===== src/rtl/lcd_time_writer.sv =====
// HD44780 8-bit writer: init sequence, then "HH:MM:SS" frames from a digit snapshot.
// Optional LCD_CHANGE_ONLY_EN: skip frames whose digits match the last one written.
module lcd_time_writer #(
   parameter int INIT_WAIT   = 750000,
   parameter int STROBE_CYC  = 25,
   parameter int CMD_WAIT    = 2500,
   parameter int CLR_WAIT    = 100000,
   parameter int REFRESH_CYC = 500000,
   parameter int COL         = 4
) (
   input  logic       CLK,
   input  logic       RESETN,
   input  logic [3:0] H10,
   input  logic [3:0] H1,
   input  logic [3:0] M10,
   input  logic [3:0] M1,
   input  logic [3:0] S10,
   input  logic [3:0] S1,
   output logic       LCD_E,
   output logic       LCD_RS,
   output logic       LCD_RW,
   output logic [7:0] LCD_DATA,
   output logic       READY
);

   function automatic int imax(input int a, input int b);
      return (a > b) ? a : b;
   endfunction

   localparam int MAXV = imax(imax(INIT_WAIT, REFRESH_CYC),
                              STROBE_CYC + imax(CMD_WAIT, CLR_WAIT));
   localparam int CW = $clog2(MAXV + 1);

   localparam logic [CW-1:0] PWR_LAST  = CW'(INIT_WAIT - 1);
   localparam logic [CW-1:0] IDLE_LAST = CW'(REFRESH_CYC - 1);
   localparam logic [CW-1:0] CMD_LAST  = CW'(STROBE_CYC + CMD_WAIT);
   localparam logic [CW-1:0] CLR_LAST  = CW'(STROBE_CYC + CLR_WAIT);
   localparam logic [CW-1:0] E_LAST    = CW'(STROBE_CYC);
   localparam logic [7:0]    ADDR_CMD  = 8'h80 | 8'(COL);

   typedef enum logic [2:0] {
      PWR_WAIT,
      INIT,
      ADDR,
      CHAR,
      IDLE
   } state_t;

   state_t        state, nxt_state;
   logic [CW-1:0] cnt, nxt_cnt;
   logic [2:0]    idx, nxt_idx;
   logic [23:0]   snap;
   logic [23:0]   live;
   logic          load_snap;
   logic          slot_end;
   logic          byte_state;
   logic          nxt_e;
   logic          nxt_rs;
   logic          nxt_ready;
   logic [7:0]    nxt_data;

   assign live   = {H10, H1, M10, M1, S10, S1};
   assign LCD_RW = 1'b0;

   function automatic logic [7:0] asc(input logic [3:0] d);
      return (d <= 4'd9) ? (8'h30 + {4'h0, d}) : 8'h2D;
   endfunction

   function automatic logic [7:0] init_byte(input logic [2:0] i);
      logic [7:0] b;
      case (i)
         3'd0:    b = 8'h38;
         3'd1:    b = 8'h0C;
         3'd2:    b = 8'h06;
         default: b = 8'h01;
      endcase
      return b;
   endfunction

   function automatic logic [7:0] char_byte(input logic [2:0]  i,
                                            input logic [23:0] s);
      logic [7:0] b;
      case (i)
         3'd0:    b = asc(s[23:20]);
         3'd1:    b = asc(s[19:16]);
         3'd3:    b = asc(s[15:12]);
         3'd4:    b = asc(s[11:8]);
         3'd6:    b = asc(s[7:4]);
         3'd7:    b = asc(s[3:0]);
         default: b = 8'h3A;
      endcase
      return b;
   endfunction

   // The clear command needs the long settle time instead of the normal one
   always_comb begin
      slot_end = (cnt == ((state == INIT && idx == 3'd3) ? CLR_LAST
                                                         : CMD_LAST));
   end

   always_comb begin
      nxt_state = state;
      nxt_cnt   = cnt + CW'(1);
      nxt_idx   = idx;
      load_snap = 1'b0;
      unique case (state)
         PWR_WAIT: begin
            if (cnt == PWR_LAST) begin
               nxt_state = INIT;
               nxt_cnt   = '0;
               nxt_idx   = '0;
            end
         end
         INIT: begin
            if (slot_end) begin
               nxt_cnt = '0;
               if (idx == 3'd3) begin
                  nxt_state = ADDR;
                  nxt_idx   = '0;
                  load_snap = 1'b1;
               end else begin
                  nxt_idx = idx + 3'd1;
               end
            end
         end
         ADDR: begin
            if (slot_end) begin
               nxt_state = CHAR;
               nxt_cnt   = '0;
               nxt_idx   = '0;
            end
         end
         CHAR: begin
            if (slot_end) begin
               nxt_cnt = '0;
               if (idx == 3'd7) begin
                  nxt_state = IDLE;
                  nxt_idx   = '0;
               end else begin
                  nxt_idx = idx + 3'd1;
               end
            end
         end
         IDLE: begin
            if (cnt == IDLE_LAST) begin
               nxt_cnt = '0;
`ifdef LCD_CHANGE_ONLY_EN
               if (live != snap) begin
                  nxt_state = ADDR;
                  load_snap = 1'b1;
               end
`else
               nxt_state = ADDR;
               load_snap = 1'b1;
`endif
            end
         end
         default: begin
            nxt_state = PWR_WAIT;
            nxt_cnt   = '0;
            nxt_idx   = '0;
         end
      endcase
   end

   // Outputs are computed for the upcoming cycle and then registered
   always_comb begin
      byte_state = (nxt_state == INIT) || (nxt_state == ADDR) ||
                   (nxt_state == CHAR);
      nxt_e      = byte_state && (nxt_cnt != '0) && (nxt_cnt <= E_LAST);
      nxt_rs     = LCD_RS;
      nxt_data   = LCD_DATA;
      nxt_ready  = READY;
      if (byte_state && nxt_cnt == '0) begin
         unique case (1'b1)
            nxt_state == INIT: begin
               nxt_rs   = 1'b0;
               nxt_data = init_byte(nxt_idx);
            end
            nxt_state == ADDR: begin
               nxt_rs   = 1'b0;
               nxt_data = ADDR_CMD;
            end
            default: begin
               nxt_rs   = 1'b1;
               nxt_data = char_byte(nxt_idx, snap);
            end
         endcase
      end
      if (nxt_state == IDLE) begin
         nxt_ready = 1'b1;
      end
   end

   always_ff @(posedge CLK or negedge RESETN) begin
      if (!RESETN) begin
         state    <= PWR_WAIT;
         cnt      <= '0;
         idx      <= '0;
         snap     <= '0;
         LCD_E    <= 1'b0;
         LCD_RS   <= 1'b0;
         LCD_DATA <= 8'h00;
         READY    <= 1'b0;
      end else begin
         state    <= nxt_state;
         cnt      <= nxt_cnt;
         idx      <= nxt_idx;
         LCD_E    <= nxt_e;
         LCD_RS   <= nxt_rs;
         LCD_DATA <= nxt_data;
         READY    <= nxt_ready;
         if (load_snap) begin
            snap <= live;
         end
      end
   end

endmodule


===== config.mk =====
export PLATFORM = asap7
export DESIGN_NAME = lcd_time_writer
export DESIGN_NICKNAME = d
export VERILOG_FILES = /design/src/rtl/lcd_time_writer.sv
export SDC_FILE = /design/constraint.sdc
export NUM_CORES = 1
export LEC_CHECK = 0
export ABC_AREA = 1
export BUFFER_PORTS_ARGS = -buffer_cell BUFx2_ASAP7_75t_R
export CAP_MARGIN = 20
export CORE_ASPECT_RATIO = 0.7
export CORE_MARGIN = 1.2
export CORE_UTILIZATION = 61
export CORNER = TC
export DETAILED_ROUTE_END_ITERATION = 8
export PLACE_DENSITY = 0.82
export SLEW_MARGIN = 20
export SYNTH_ARGS = -nofsm -noshare
export SYNTH_HDL_FRONTEND = slang
export SYNTH_SLANG_ARGS = --single-unit
export TNS_END_PERCENT = 50

===== constraint.sdc =====
# times in ps, capacitances in fF
create_clock -name CLK -period 575 [get_ports CLK]
set_input_delay 86.25 -clock CLK [delete_from_list [all_inputs] [get_ports CLK]]
set_output_delay 86.25 -clock CLK [all_outputs]
set_load 1 [all_outputs]

## Word level (Yosys, flattened, before mapping)

Index checks and enable logic that the tools add are counted.

| storage, ports and cells | value |
|---|---|
| register bits | 61 |
| input bits | 26 |

| cells by class | value |
|---|---|
| add/subtract/negate cells | 8 |
| $lt $le $gt $ge | 7 |
| eq/ne operators | 19 |
| muxes and demuxes | 34 |
| reductions and logical operators | 12 |

Operators with widths:

| cell | count |
|---|---|
| 20-bit 2-to-1 mux | 3 |
| 20-bit case mux with 3 select lines | 1 |
| 6-bit by 4-bit adder with 7-bit output, first input constant | 6 |
| 7-bit 2-to-1 mux | 6 |
| 7-bit case mux with 6 select lines | 1 |
| 3-bit 2-to-1 mux | 13 |
| 3-bit case mux with 5 select lines | 2 |
| 4-bit less-or-equal comparator, second input constant | 6 |
| 3-bit by 2-bit equality test with 1-bit output, second input constant | 7 |
| 20-bit by 1-bit adder with 20-bit output, second input constant | 1 |
| 20-bit by 17-bit equality test with 1-bit output | 1 |
| 20-bit by 19-bit equality test with 1-bit output, second input constant | 1 |
| 20-bit equality test, second input constant | 1 |
| 20-bit by 5-bit less-or-equal comparator with 1-bit output, second input constant | 1 |
| 20-bit logical NOT | 1 |
| 20-bit nonzero test | 1 |
| 3-bit equality test, second input constant | 6 |
| 6-bit case mux with 3 select lines | 1 |
| 17-bit 2-to-1 mux | 1 |
| 8-bit case mux with 2 select lines | 1 |
| 3-bit by 1-bit equality test with 1-bit output, second input constant | 3 |
| 3-bit logical NOT | 2 |
| 1-bit logical AND | 4 |
| 1-bit 2-to-1 mux | 4 |
| other kinds (5) | 6 |

## Logic depth before layout (Yosys ltp)

Gate-level depths: netlist (run 1).

| depth | value |
|---|---|
| depth after elaboration | 11 |
| gate-level depth with buffers | 18 |
| gate-level depth less buffers | 17 |

## Least setup slack after synthesis (run 1)

Ideal clock, no wire load.

| timing | value |
|---|---|
| kind | reg-to-reg |
| from | reg cnt[5] |
| to | reg LCD_DATA[3] |
| setup time | 24.4 ps |
| arrival time | 409.9 ps |
| data required time | 550.6 ps |
| path slack | 140.6 ps |
| stages on the path, launching flop included | 16 |
| path buffers | 1 |
| cell sequence | DFFASRHQNx1 > INVx2 > NOR3x1 > NAND2x1 > OAI21x1 > NAND2x1 > NOR2x1 > NAND2x1 > NOR2x1 > AOI21x1 > BUFx4f > AND3x1 > NOR3x1 > NAND2x1 > AOI21x1 > AOI21x1 |

| between the ends | value |
|---|---|
| cells in the longest elaborated chain, start to end | 7 |

RTL lines:

| element | RTL line | RTL |
|---|---|---|
| start: declaration | 50 | `logic [CW-1:0] cnt, nxt_cnt;` |
| start signal: assignment | 207 | `cnt <= nxt_cnt;` |
| parallel branches: the longest is 7 deep, another holds 20-bit by 1-bit adder with 20-bit output | - |  |
| end signal: assignment | 211 | `LCD_DATA <= nxt_data;` |
| end: declaration | 22 | `output logic [7:0] LCD_DATA,` |

Several ways; the timed one is not identified.
A chain may end at the register's enable or synchronous reset.

## Final worst setup path (run 1)

| timing | value |
|---|---|
| from | reg cnt[10] |
| to | reg LCD_DATA[1] |

Same word-level chain as after synthesis.

==> results of run 1 <==
layout by cell type (no fill, tap or decap), types with 11 or more instances in the layout:
master,instances
TIEHIx1,60
AND2x2,16
AOI21x1,38
AND3x1,20
NOR2x1,91
NAND3x1,21
DFFASRHQNx1,60
OA21x2,11
BUFx2,35
OAI21x1,17
NAND2x1,58
AO21x1,34
INVx1,76
worst max-delay path: cells and delay by family, from the launching register on:
kind	cells	cell delay, ps
AOI/OAI and AO/OA	4	129
buffers and inverters	1	36
DFF	1	79
and+or+nand+nor	11	252
per-layer routing:
layer  global-route usage, %  part of all wire (%)
M7                         0                     0
M6                         0                     0
M5                      2.23                   2.1
M4                      3.09                    16
M3                      16.3                    42
M2                      26.6                    40
sequential cells by signal (all words and copies together) (netlist names):
signal,count
LCD_DATA,7
LCD_E,1
LCD_RS,1
READY,1
cnt,20
idx,3
snap,24
state,3
synth_stat cells (5+ instances only):
master        n
NAND3x1      21
AND3x1       20
INVx2         6
NOR2x2        6
AND2x2       16
INVx1        76
NAND2x1      58
OAI21x1      17
NOR3x1       10
BUFx2         8
AOI21x1      38
XOR2x2        5
AO21x1       34
OA21x2       11
AOI22x1       6
OR3x1        10
DFFASRHQNx1  60
NOR2x1       91
cell families after synthesis:
logic type / after synthesis
buf+inv: 100
compound gates: 108
xor+xnor: 7
other cells: 2
simple gates: 248
flops: 60
power by group through the flow:
stage | sequential, W | combinational (W) | clock (W)
after floorplan | 0.0000702 | 0.00000312 | 0
after global placement | 0.0000702 | 0.00000806 | 0
after detailed placement | 0.0000702 | 0.00000933 | 0
after CTS | 0.0000680 | 0.00000934 | 0.0000888
after global routing | 0.0000679 | 0.0000102 | 0.0000923
final | 0.0000680 | 0.00000948 | 0.0000881
cell type report:
cell class / instances / area, sq um
clock buffers: 10 / 1.09
multi-input cells: 363 / 38.5
inverters: 85 / 3.91
well taps: 62 / 1.81
clock inverters: 5 / 0.452
repair buffers: 38 / 3.19
tie cells: 62 / 2.71
flip-flops and latches: 60 / 22.7
fillers: 562 / 29.5
through the flow:
| stage | hold slack [ps] | utilization, % | worst slack [ps] |
|---|---|---|---|
| final | 28.5 | 71.6 | 67.1 |
| after global routing | 28.4 | 71.6 | 41.8 |
| after CTS | 29.2 | 71.6 | 70.1 |
| after detailed placement | 68.3 | 70.1 | 77.8 |
| after global placement | 68.2 | 69.6 | 86.5 |
| after floorplan | 65.1 | - | 141 |
path summary, 6_finish.rpt:
| path | from | endpoint | slack, ps | depth (start not counted) |
|---|---|---|---|---|
| max | cnt[10] | LCD_DATA[1] | 67 | 16 |
| min | RESETN | snap[22] | 28 | 1 |
| max reg2reg | cnt[10] | LCD_DATA[1] | 67 | 16 |
| min reg2reg | LCD_DATA[0] | LCD_DATA[0] | 68 | 3 |
| max in group asynchronous | RESETN | cnt[13] | 466 | 2 |
| min in group CLK | S1[0] | snap[0] | 40 | 2 |
==> results.yml, run 1 <==
floorplanning:
  ios: 38
  num_rows: 31
  die-width_um: 14.9
  die_y_um: 11.1
  initial_core_util_pct: 64.1
  dieArea_sq_um: 166
  core_area_sq_um: 104
cells_and_area:
  drive_gt1_share_pct: 18.3
  nets: 645
  fin_area_sq_um: 74.5
  final_cells: 685
  synthToLayoutAreaGrowth_pct: 11.7
  diodes: 0
logic_synthesis:
  synth.largest_area_cell: "DFFASRHQNx1"
  ys_async_sr_fraction_pct: 100
  synth_area_leaders: "DFFASRHQNx1 (34%), NOR2x1 (12%), NAND2x1 (7.6%)"
  yosys_warnings: 1
  synth_area_sq_um: 66.7
  ys_ff_latch: 60
  synth_comb_area_leader: "simple AND/OR/NAND/NOR gates"
  synthFlopType: "DFFASRHQNx1"
  synth.avg_cell_area_sq_um: 0.127
  synth_compound_area_share_pct: 17.5
  yosysTopAreaCellShare_pct: 34.1
  syn_inst: 525
  synth_cell_types: 35
  synthSimpleGateAreaFrac_pct: 38.6
  synthAdderAreaFrac_pct: 0
  ys_seq_area_share_pct: 34.1
  synth_xor_area_share_pct: 1.68
detailed_routing:
  drc: 0
  via_per_inst: 6.96
  wl_m3_um: 541
  wl_per_cell_um: 1.89
  wl_m4_um: 203
  num_vias: 4771
  routed_wirelength_um: 1290
  drt-m2-wl_um: 520
  drtIter0Drc: 115
  final_antenna_net_count: 0
  first_pass_iters: 4
setup_path:
  path_common_cell: "NAND2x1"
  critPathSlowestCell: "DFFASRHQNx1"
  critPathLaunchType: "flop"
  path_max_fanout: 14
  cp-end-kind: "flop"
  worst-setup-path-type: "reg2reg"
  slowest_delay_ps: 79
  cp.required_ps: 630
  crit_arrival_ps: 563
  crit_chain: "INVx1 > NOR3x1 > NAND2x1 > OAI21x1 > NAND2x1 > NOR2x1 > NAND2x1 > NOR2x1 > AOI21x1 > NOR2x1 > NAND2x1 > NAND2x1 > NOR2x1 > NAND2x1 > AOI21x1 > AOI21x1"
pwr:
  leakage_nw: 61.8
  switching_share_pct: 33.9
  pwr-share-clk_pct: 53.2
  vdd_drop_max_v: 0.000997
  power_w: 0.000166
  power_per_cell_area_nw_per_um2: 2220
  pwr-share-comb_pct: 5.7
  p_int_w: 0.000109
  p_switching_w: 0.0000561
  seq_power_share_pct: 41.1
clock_tree:
  numCtsBuffers: 9
  tritoncts: "built"
  clk_latency_ps: 63
  htreeDepth: 3
  cts_hold_repair.buffers: 0
  cts_resized: 0
  clk_path_buf_depth: 2
  clkSinkCount: 60
  clkTransAtPathRegs_ps: 24
  cts_setup_buffers: 0
  cts_root_buf: "BUFx4"
outcome:
  outcome: "finished clean"
timing:
  finalCritPeriodShare_pct: 88.3
  finalCriticalPeriod_ps: 508
  max_freq_ghz: 1.97
  timing.setup.tns_ps: 0
  setup_viol_count_final: 0
  maxSlewViolCount: 0
  max-slew-margin-rel_pct: 50.9
  clock-skew-final_ps: 4.64
  rsz0062_at_grt: "no"
  worst_slew_pin_slew_ps: 157
  hold_viol: 0
job:
  drv_cap: 0
placed_design:
  dp_hpwl_um: 1050
  port_buffers: 35
  place_inst: 670
  gp_congestion: 0.602
  postPlaceCellArea_sq_um: 72.9
global_routing:
  grt_max_degree: 49
  grt_overflow: 0
  grt_pass1_vias: 4274
  grt_use_total_pct: 9.82
  grt_pass1_wl_um: 2110
min_path:
  hp-class: "in2async"
Note: power is estimated with default switching activity, not from simulation.
==> run 2: changes to the inputs <==
ABC_AREA = 0   (was 1)
CORE_UTILIZATION = 60   (was 61)
==> run 2 against run 1 <==
Compared with the run above: via count decreased by 5.0%; routed wire length fell by 4.7%; final cell count is 13% lower; critical path type unchanged; count of clock-buffer cells in the layout is 4 higher; setup slack got worse by 20 ps; non-clock buffer count is 7 higher; sequential power about the same; clock skew decreased by 0.63 ps; critical endpoint is now LCD_DATA[4].
==> results.yml, run 2 <==
placed_design:
  gp_congestion: 0.657
  postPlaceCellArea_sq_um: 64.0
  port_buffers: 35
  place_inst: 578
  dp_hpwl_um: 950
logic_synthesis:
  ys_async_sr_fraction_pct: 100
  synth_most_common_cell: "DFFASRHQNx1"
  synth_area_leaders: "DFFASRHQNx1 (39%), AO21x1 (7.4%), AND3x1 (6.2%)"
  yosys_warnings: 1
  syn_inst: 444
  synth.avg_cell_area_sq_um: 0.131
  synth_area_sq_um: 58.2
  synthFlopType: "DFFASRHQNx1"
  synth_commonest_cells: "DFFASRHQNx1 (60), AO21x1 (49), INVx1 (47)"
  synth.largest_area_cell: "DFFASRHQNx1"
  yosysTopAreaCellShare_pct: 39.1
  ys_ff_latch: 60
  ys_seq_area_share_pct: 39.1
  synth_cell_types: 39
floorplanning:
  initial_core_util_pct: 63.4
  dieArea_sq_um: 151
  die_y_um: 10.6
  core_area_sq_um: 91.8
  die-width_um: 14.2
  ios: 38
  num_rows: 29
detailed_routing:
  drtIter0Drc: 125
  final_antenna_net_count: 0
  first_pass_iters: 4
  routed_wirelength_um: 1230
  drc: 0
  wl_per_cell_um: 2.08
  num_vias: 4531
  via_per_inst: 7.63
clock_tree:
  clkTransAtPathRegs_ps: 21
  cts_resized: 0
  clkSinkCount: 60
  htreeDepth: 3
  clk_path_buf_depth: 2
  numCtsBuffers: 9
  cts_root_buf: "BUFx4"
  clk_latency_ps: 63
  cts_hold_repair.buffers: 0
  cts_setup_buffers: 0
  tritoncts: "built"
pwr:
  power_w: 0.000178
  seq_power_share_pct: 38.2
  pwr-share-comb_pct: 5.4
  leakage_nw: 56.1
  switching_share_pct: 29.2
  pwr-share-clk_pct: 56.3
  p_switching_w: 0.0000520
  vdd_drop_max_v: 0.00110
  power_per_cell_area_nw_per_um2: 2700
  p_int_w: 0.000126
timing:
  finalCritPeriodShare_pct: 91.9
  maxSlewViolCount: 0
  setup_viol_count_final: 0
  hold_viol: 0
  finalCriticalPeriod_ps: 528
  max-slew-margin-rel_pct: 52.1
  max_freq_ghz: 1.89
  timing.setup.tns_ps: 0
  clock-skew-final_ps: 4.00
  worst_slew_pin_slew_ps: 153
  rsz0062_at_grt: "no"
cells_and_area:
  reg_top3: "snap (24), cnt (20), LCD_DATA (7)"
  layout_common_cells: "DFFASRHQNx1 (60), TIEHIx1 (60), AO21x1 (49)"
  largest_reg_flops: 24
  drive_gt1_share_pct: 24.8
  fillers: 509
  final_cells: 594
  fin_area_sq_um: 65.9
  synthToLayoutAreaGrowth_pct: 13.2
  diodes: 0
  regMostFlops: "snap"
  nets: 557
outcome:
  outcome: "finished clean"
global_routing:
  grt_pass1_wl_um: 1920
  grt_overflow: 0
  grt_use_total_pct: 10.1
  grt_max_degree: 41
  grt_pass1_vias: 3923
min_path:
  hp-class: "in2async"
job:
  drv_cap: 0
setup_path:
  critPathLaunchType: "flop"
  worst-setup-path-type: "reg2reg"
  crit_arrival_ps: 574
  cp.required_ps: 620
  cp-end-kind: "flop"
  path_max_fanout: 16
==> run 2: changes by cell type after synthesis, moves of 19 or more <==
cell,before,now
AND3x1,20,41
AOI21x1,38,4
INVx1,76,47
NAND2x1,58,28
NAND3x1,21,2
NOR2x1,91,33
==> run 2: kinds of logic after synthesis <==
kind of cell	synth area share, %
flops	39.1
compound gates	21.3
xor+xnor	2.76
buf+inv	7.82
other cells	0.150
simple gates	28.9
==> run 2: final timing paths <==
path,from,endpoint,slack [ps],depth (start not counted)
max in group asynchronous,RESETN,snap[12],484,2
worst max register to register,cnt[5],LCD_DATA[4],47,12
worst min register to register,LCD_DATA[3],LCD_DATA[3],59,1
worst min-delay path,RESETN,cnt[9],25,1
min in group CLK,S1[1],snap[1],42,2
worst max-delay path,cnt[5],LCD_DATA[4],47,12
==> run 2: stage by stage <==
stage | hold WS (ps) | util, % | setup WS (ps)
floorplan | 55.0 | - | 91.6
global placement | 57.7 | 69.1 | 71.1
detailed placement | 59.1 | 69.8 | 60.8
CTS | 24.1 | 71.8 | 56.3
global route | 23.1 | 71.8 | 38.0
finish | 25.3 | 71.8 | 46.7
==> run 2: final cells by class <==
| type | instances | area, sq um | share of cell area [%] |
|---|---|---|---|
| Inverter | 49 | 2.19 | 3.32 |
| Clock inverter | 2 | 0.160 | 0.244 |
| Clock buffer | 14 | 1.68 | 2.55 |
| Timing Repair Buffer | 45 | 3.89 | 5.91 |
| Multi-Input combinational cell | 304 | 30.8 | 46.8 |
| Tap cell | 58 | 1.69 | 2.57 |
| Sequential cell | 60 | 22.7 | 34.5 |
| Tie cell | 62 | 2.71 | 4.12 |
==> run 2: power by group through the flow <==
stage,registers (W),logic [W],clock network (W)
3_3_place_gp,0.0000702,0.00000808,0
3_5_place_dp,0.0000702,0.00000958,0
4_1_cts,0.0000681,0.00000959,0.000101
5_1_grt,0.0000680,0.0000104,0.000106
6_report,0.0000681,0.00000970,0.000100
2_1_floorplan,0.0000702,0.00000311,0
==> run 2: metal layers <==
layer | vias up | global-route usage [%] | wire length (um)
M7 | - | 0 | 0
M6 | 0 | 0 | 1
M5 | 2 | 2.83 | 37
M4 | 34 | 4.33 | 211
M3 | 413 | 16.3 | 514
M2 | 2420 | 26.7 | 469
M1 | 1662 | - | -
==> run 2: critical path, cell delays in order, from the launching register on <==
cell and delay [ps]:
DFFASRHQNx1 94, OR2x2 36, OR5x1 48, OR5x1 51
BUFx3 36, NAND2x1 31, AO21x1 29, OAI21x1 28
INVx2 30, AND3x1 40, AO32x1 33, OA31x2 29
OA22x2 22
==> run 3: changes to the inputs <==
GPL_ROUTABILITY_DRIVEN = 0   (was unset)
PLACE_DENSITY = 0.87   (was 0.82)
==> run 3 against run 2 <==
Compared with the run above: sequential share of layout area grew 0.069 points; clock skew decreased by 0.34 ps; critical path type unchanged; setup slack improved by 2.0 ps; utilization decreased by 0.14 points; register-to-register slack improved by 2 ps.
==> results.yml, run 3 (same netlist as run 2, synthesis figures left out) <==
min_path:
  hp-class: "in2async"
clock_tree:
  clk_latency_ps: 61
  tritoncts: "built"
  cts_resized: 0
  cts_hold_repair.buffers: 0
  cts_root_buf: "BUFx4"
  clkTransAtPathRegs_ps: 20
  clk_path_buf_depth: 2
  clkSinkCount: 60
  numCtsBuffers: 9
  htreeDepth: 3
  cts_setup_buffers: 0
cells_and_area:
  reg_top3: "snap (24), cnt (20), LCD_DATA (7)"
  layout_common_cells: "DFFASRHQNx1 (60), TIEHIx1 (60), AO21x1 (49)"
  diodes: 0
  synthToLayoutAreaGrowth_pct: 13.0
  fin_area_sq_um: 65.7
  nets: 558
  largest_reg_flops: 24
  drive_gt1_share_pct: 24.7
  regMostFlops: "snap"
placed_design:
  dp_hpwl_um: 939
  port_buffers: 35
  postPlaceCellArea_sq_um: 64.1
outcome:
  outcome: "finished clean"
setup_path:
  path_max_fanout: 16
  critPathLaunchType: "flop"
  crit_arrival_ps: 570
  startpoint: "idx[0]"
  worst-setup-path-type: "reg2reg"
  cp.required_ps: 619
  cp-end-kind: "flop"
  rr_startpoint: "idx[0]"
job:
  drv_cap: 0
timing:
  maxSlewViolCount: 0
  timing.setup.tns_ps: 0
  max-slew-margin-rel_pct: 65.4
  rsz0062_at_grt: "no"
  hold_viol: 0
  setup_viol_count_final: 0
  worst_slew_pin_slew_ps: 111
  finalCriticalPeriod_ps: 526
  clock-skew-final_ps: 3.66
  timing.hold.ws_ps: 24.3
  finalCritPeriodShare_pct: 91.5
  max_freq_ghz: 1.90
detailed_routing:
  drc: 0
  via_per_inst: 7.79
  num_vias: 4621
  wl_per_cell_um: 2.07
  drtIter0Drc: 186
  wl_m4_um: 206
  final_antenna_net_count: 0
  routed_wirelength_um: 1230
  first_pass_iters: 4
  drt-m2-wl_um: 451
  wl_m3_um: 537
floorplanning:
  die_y_um: 10.6
  dieArea_sq_um: 151
  num_rows: 29
  die-width_um: 14.2
  initial_core_util_pct: 63.4
  core_area_sq_um: 91.8
  ios: 38
global_routing:
  grt_overflow: 0
  grt_use_total_pct: 10.2
  grt_max_degree: 37
  grt_pass1_wl_um: 1960
  grt_pass1_vias: 3981
pwr:
  pwr-share-comb_pct: 5.7
  p_int_w: 0.000121
  power_per_cell_area_nw_per_um2: 2580
  seq_power_share_pct: 40.2
  leakage_nw: 56.0
  switching_share_pct: 28.7
  p_switching_w: 0.0000487
  pwr-share-clk_pct: 54.1
  vdd_drop_max_v: 0.00108
[run 3: layout make-up]
class                      count  area, sq um
tie                           62         2.71
tap                           58         1.69
clock inverter                 1       0.0729
clock buffer                  13         1.55
multi-input combinational    304         30.8
sequential                    60         22.7
timing repair buffer          46         3.98
fill                         480         26.0
inverter                      49         2.19
[run 3: worst paths after layout]
check | to | slack (ps) | cells past startpoint
max in group asynchronous | LCD_RS | 487 | 2
setup / recovery | LCD_DATA[1] | 49 | 12
hold / removal | cnt[18] | 24 | 1
hold reg to reg | LCD_DATA[3] | 60 | 1
min in group CLK | snap[3] | 44 | 2
setup reg to reg | LCD_DATA[1] | 49 | 12
[run 3: worst max-delay path, stage by stage, from the launching register on]
cell and delay [ps]:
DFFASRHQNx1 85, OR2x2 41, OR5x1 52, OR5x1 44
BUFx3 36, NAND2x1 32, AO21x1 30, OAI21x1 28
INVx2 31, AND3x1 39, AO33x2 36, OA31x2 27
OA22x2 22
[run 3: power by group through the flow]
stage | Combinational [W] | Sequential [W] | Clock (W)
final | 0.00000971 | 0.0000681 | 0.0000917
after global placement | 0.00000806 | 0.0000702 | 0
after CTS | 0.00000957 | 0.0000681 | 0.0000927
after floorplan | 0.00000311 | 0.0000702 | 0
after detailed placement | 0.00000955 | 0.0000702 | 0
after global routing | 0.0000104 | 0.0000680 | 0.0000963
[run 3: layer usage]
metal	up-vias	part of all wire [%]	track usage (%)
M1	1662	-	-
M2	2427	37	26.5
M3	485	44	17.2
M4	43	17	4.06
M5	4	2.7	2.32
M6	0	0	0
M7	-	0	0
[run 3: per-stage QoR]
stage	total power [W]	instances	util, %	worst slack [ps]
6_report	0.000169	593	71.6	48.6
2_1_floorplan	0.0000733	504	-	91.6
3_5_place_dp	0.0000797	579	69.9	62.5
4_1_cts	0.000170	593	71.6	57.7
3_3_place_gp	0.0000783	577	69.2	76.4
5_1_grt	0.000175	593	71.6	41.9
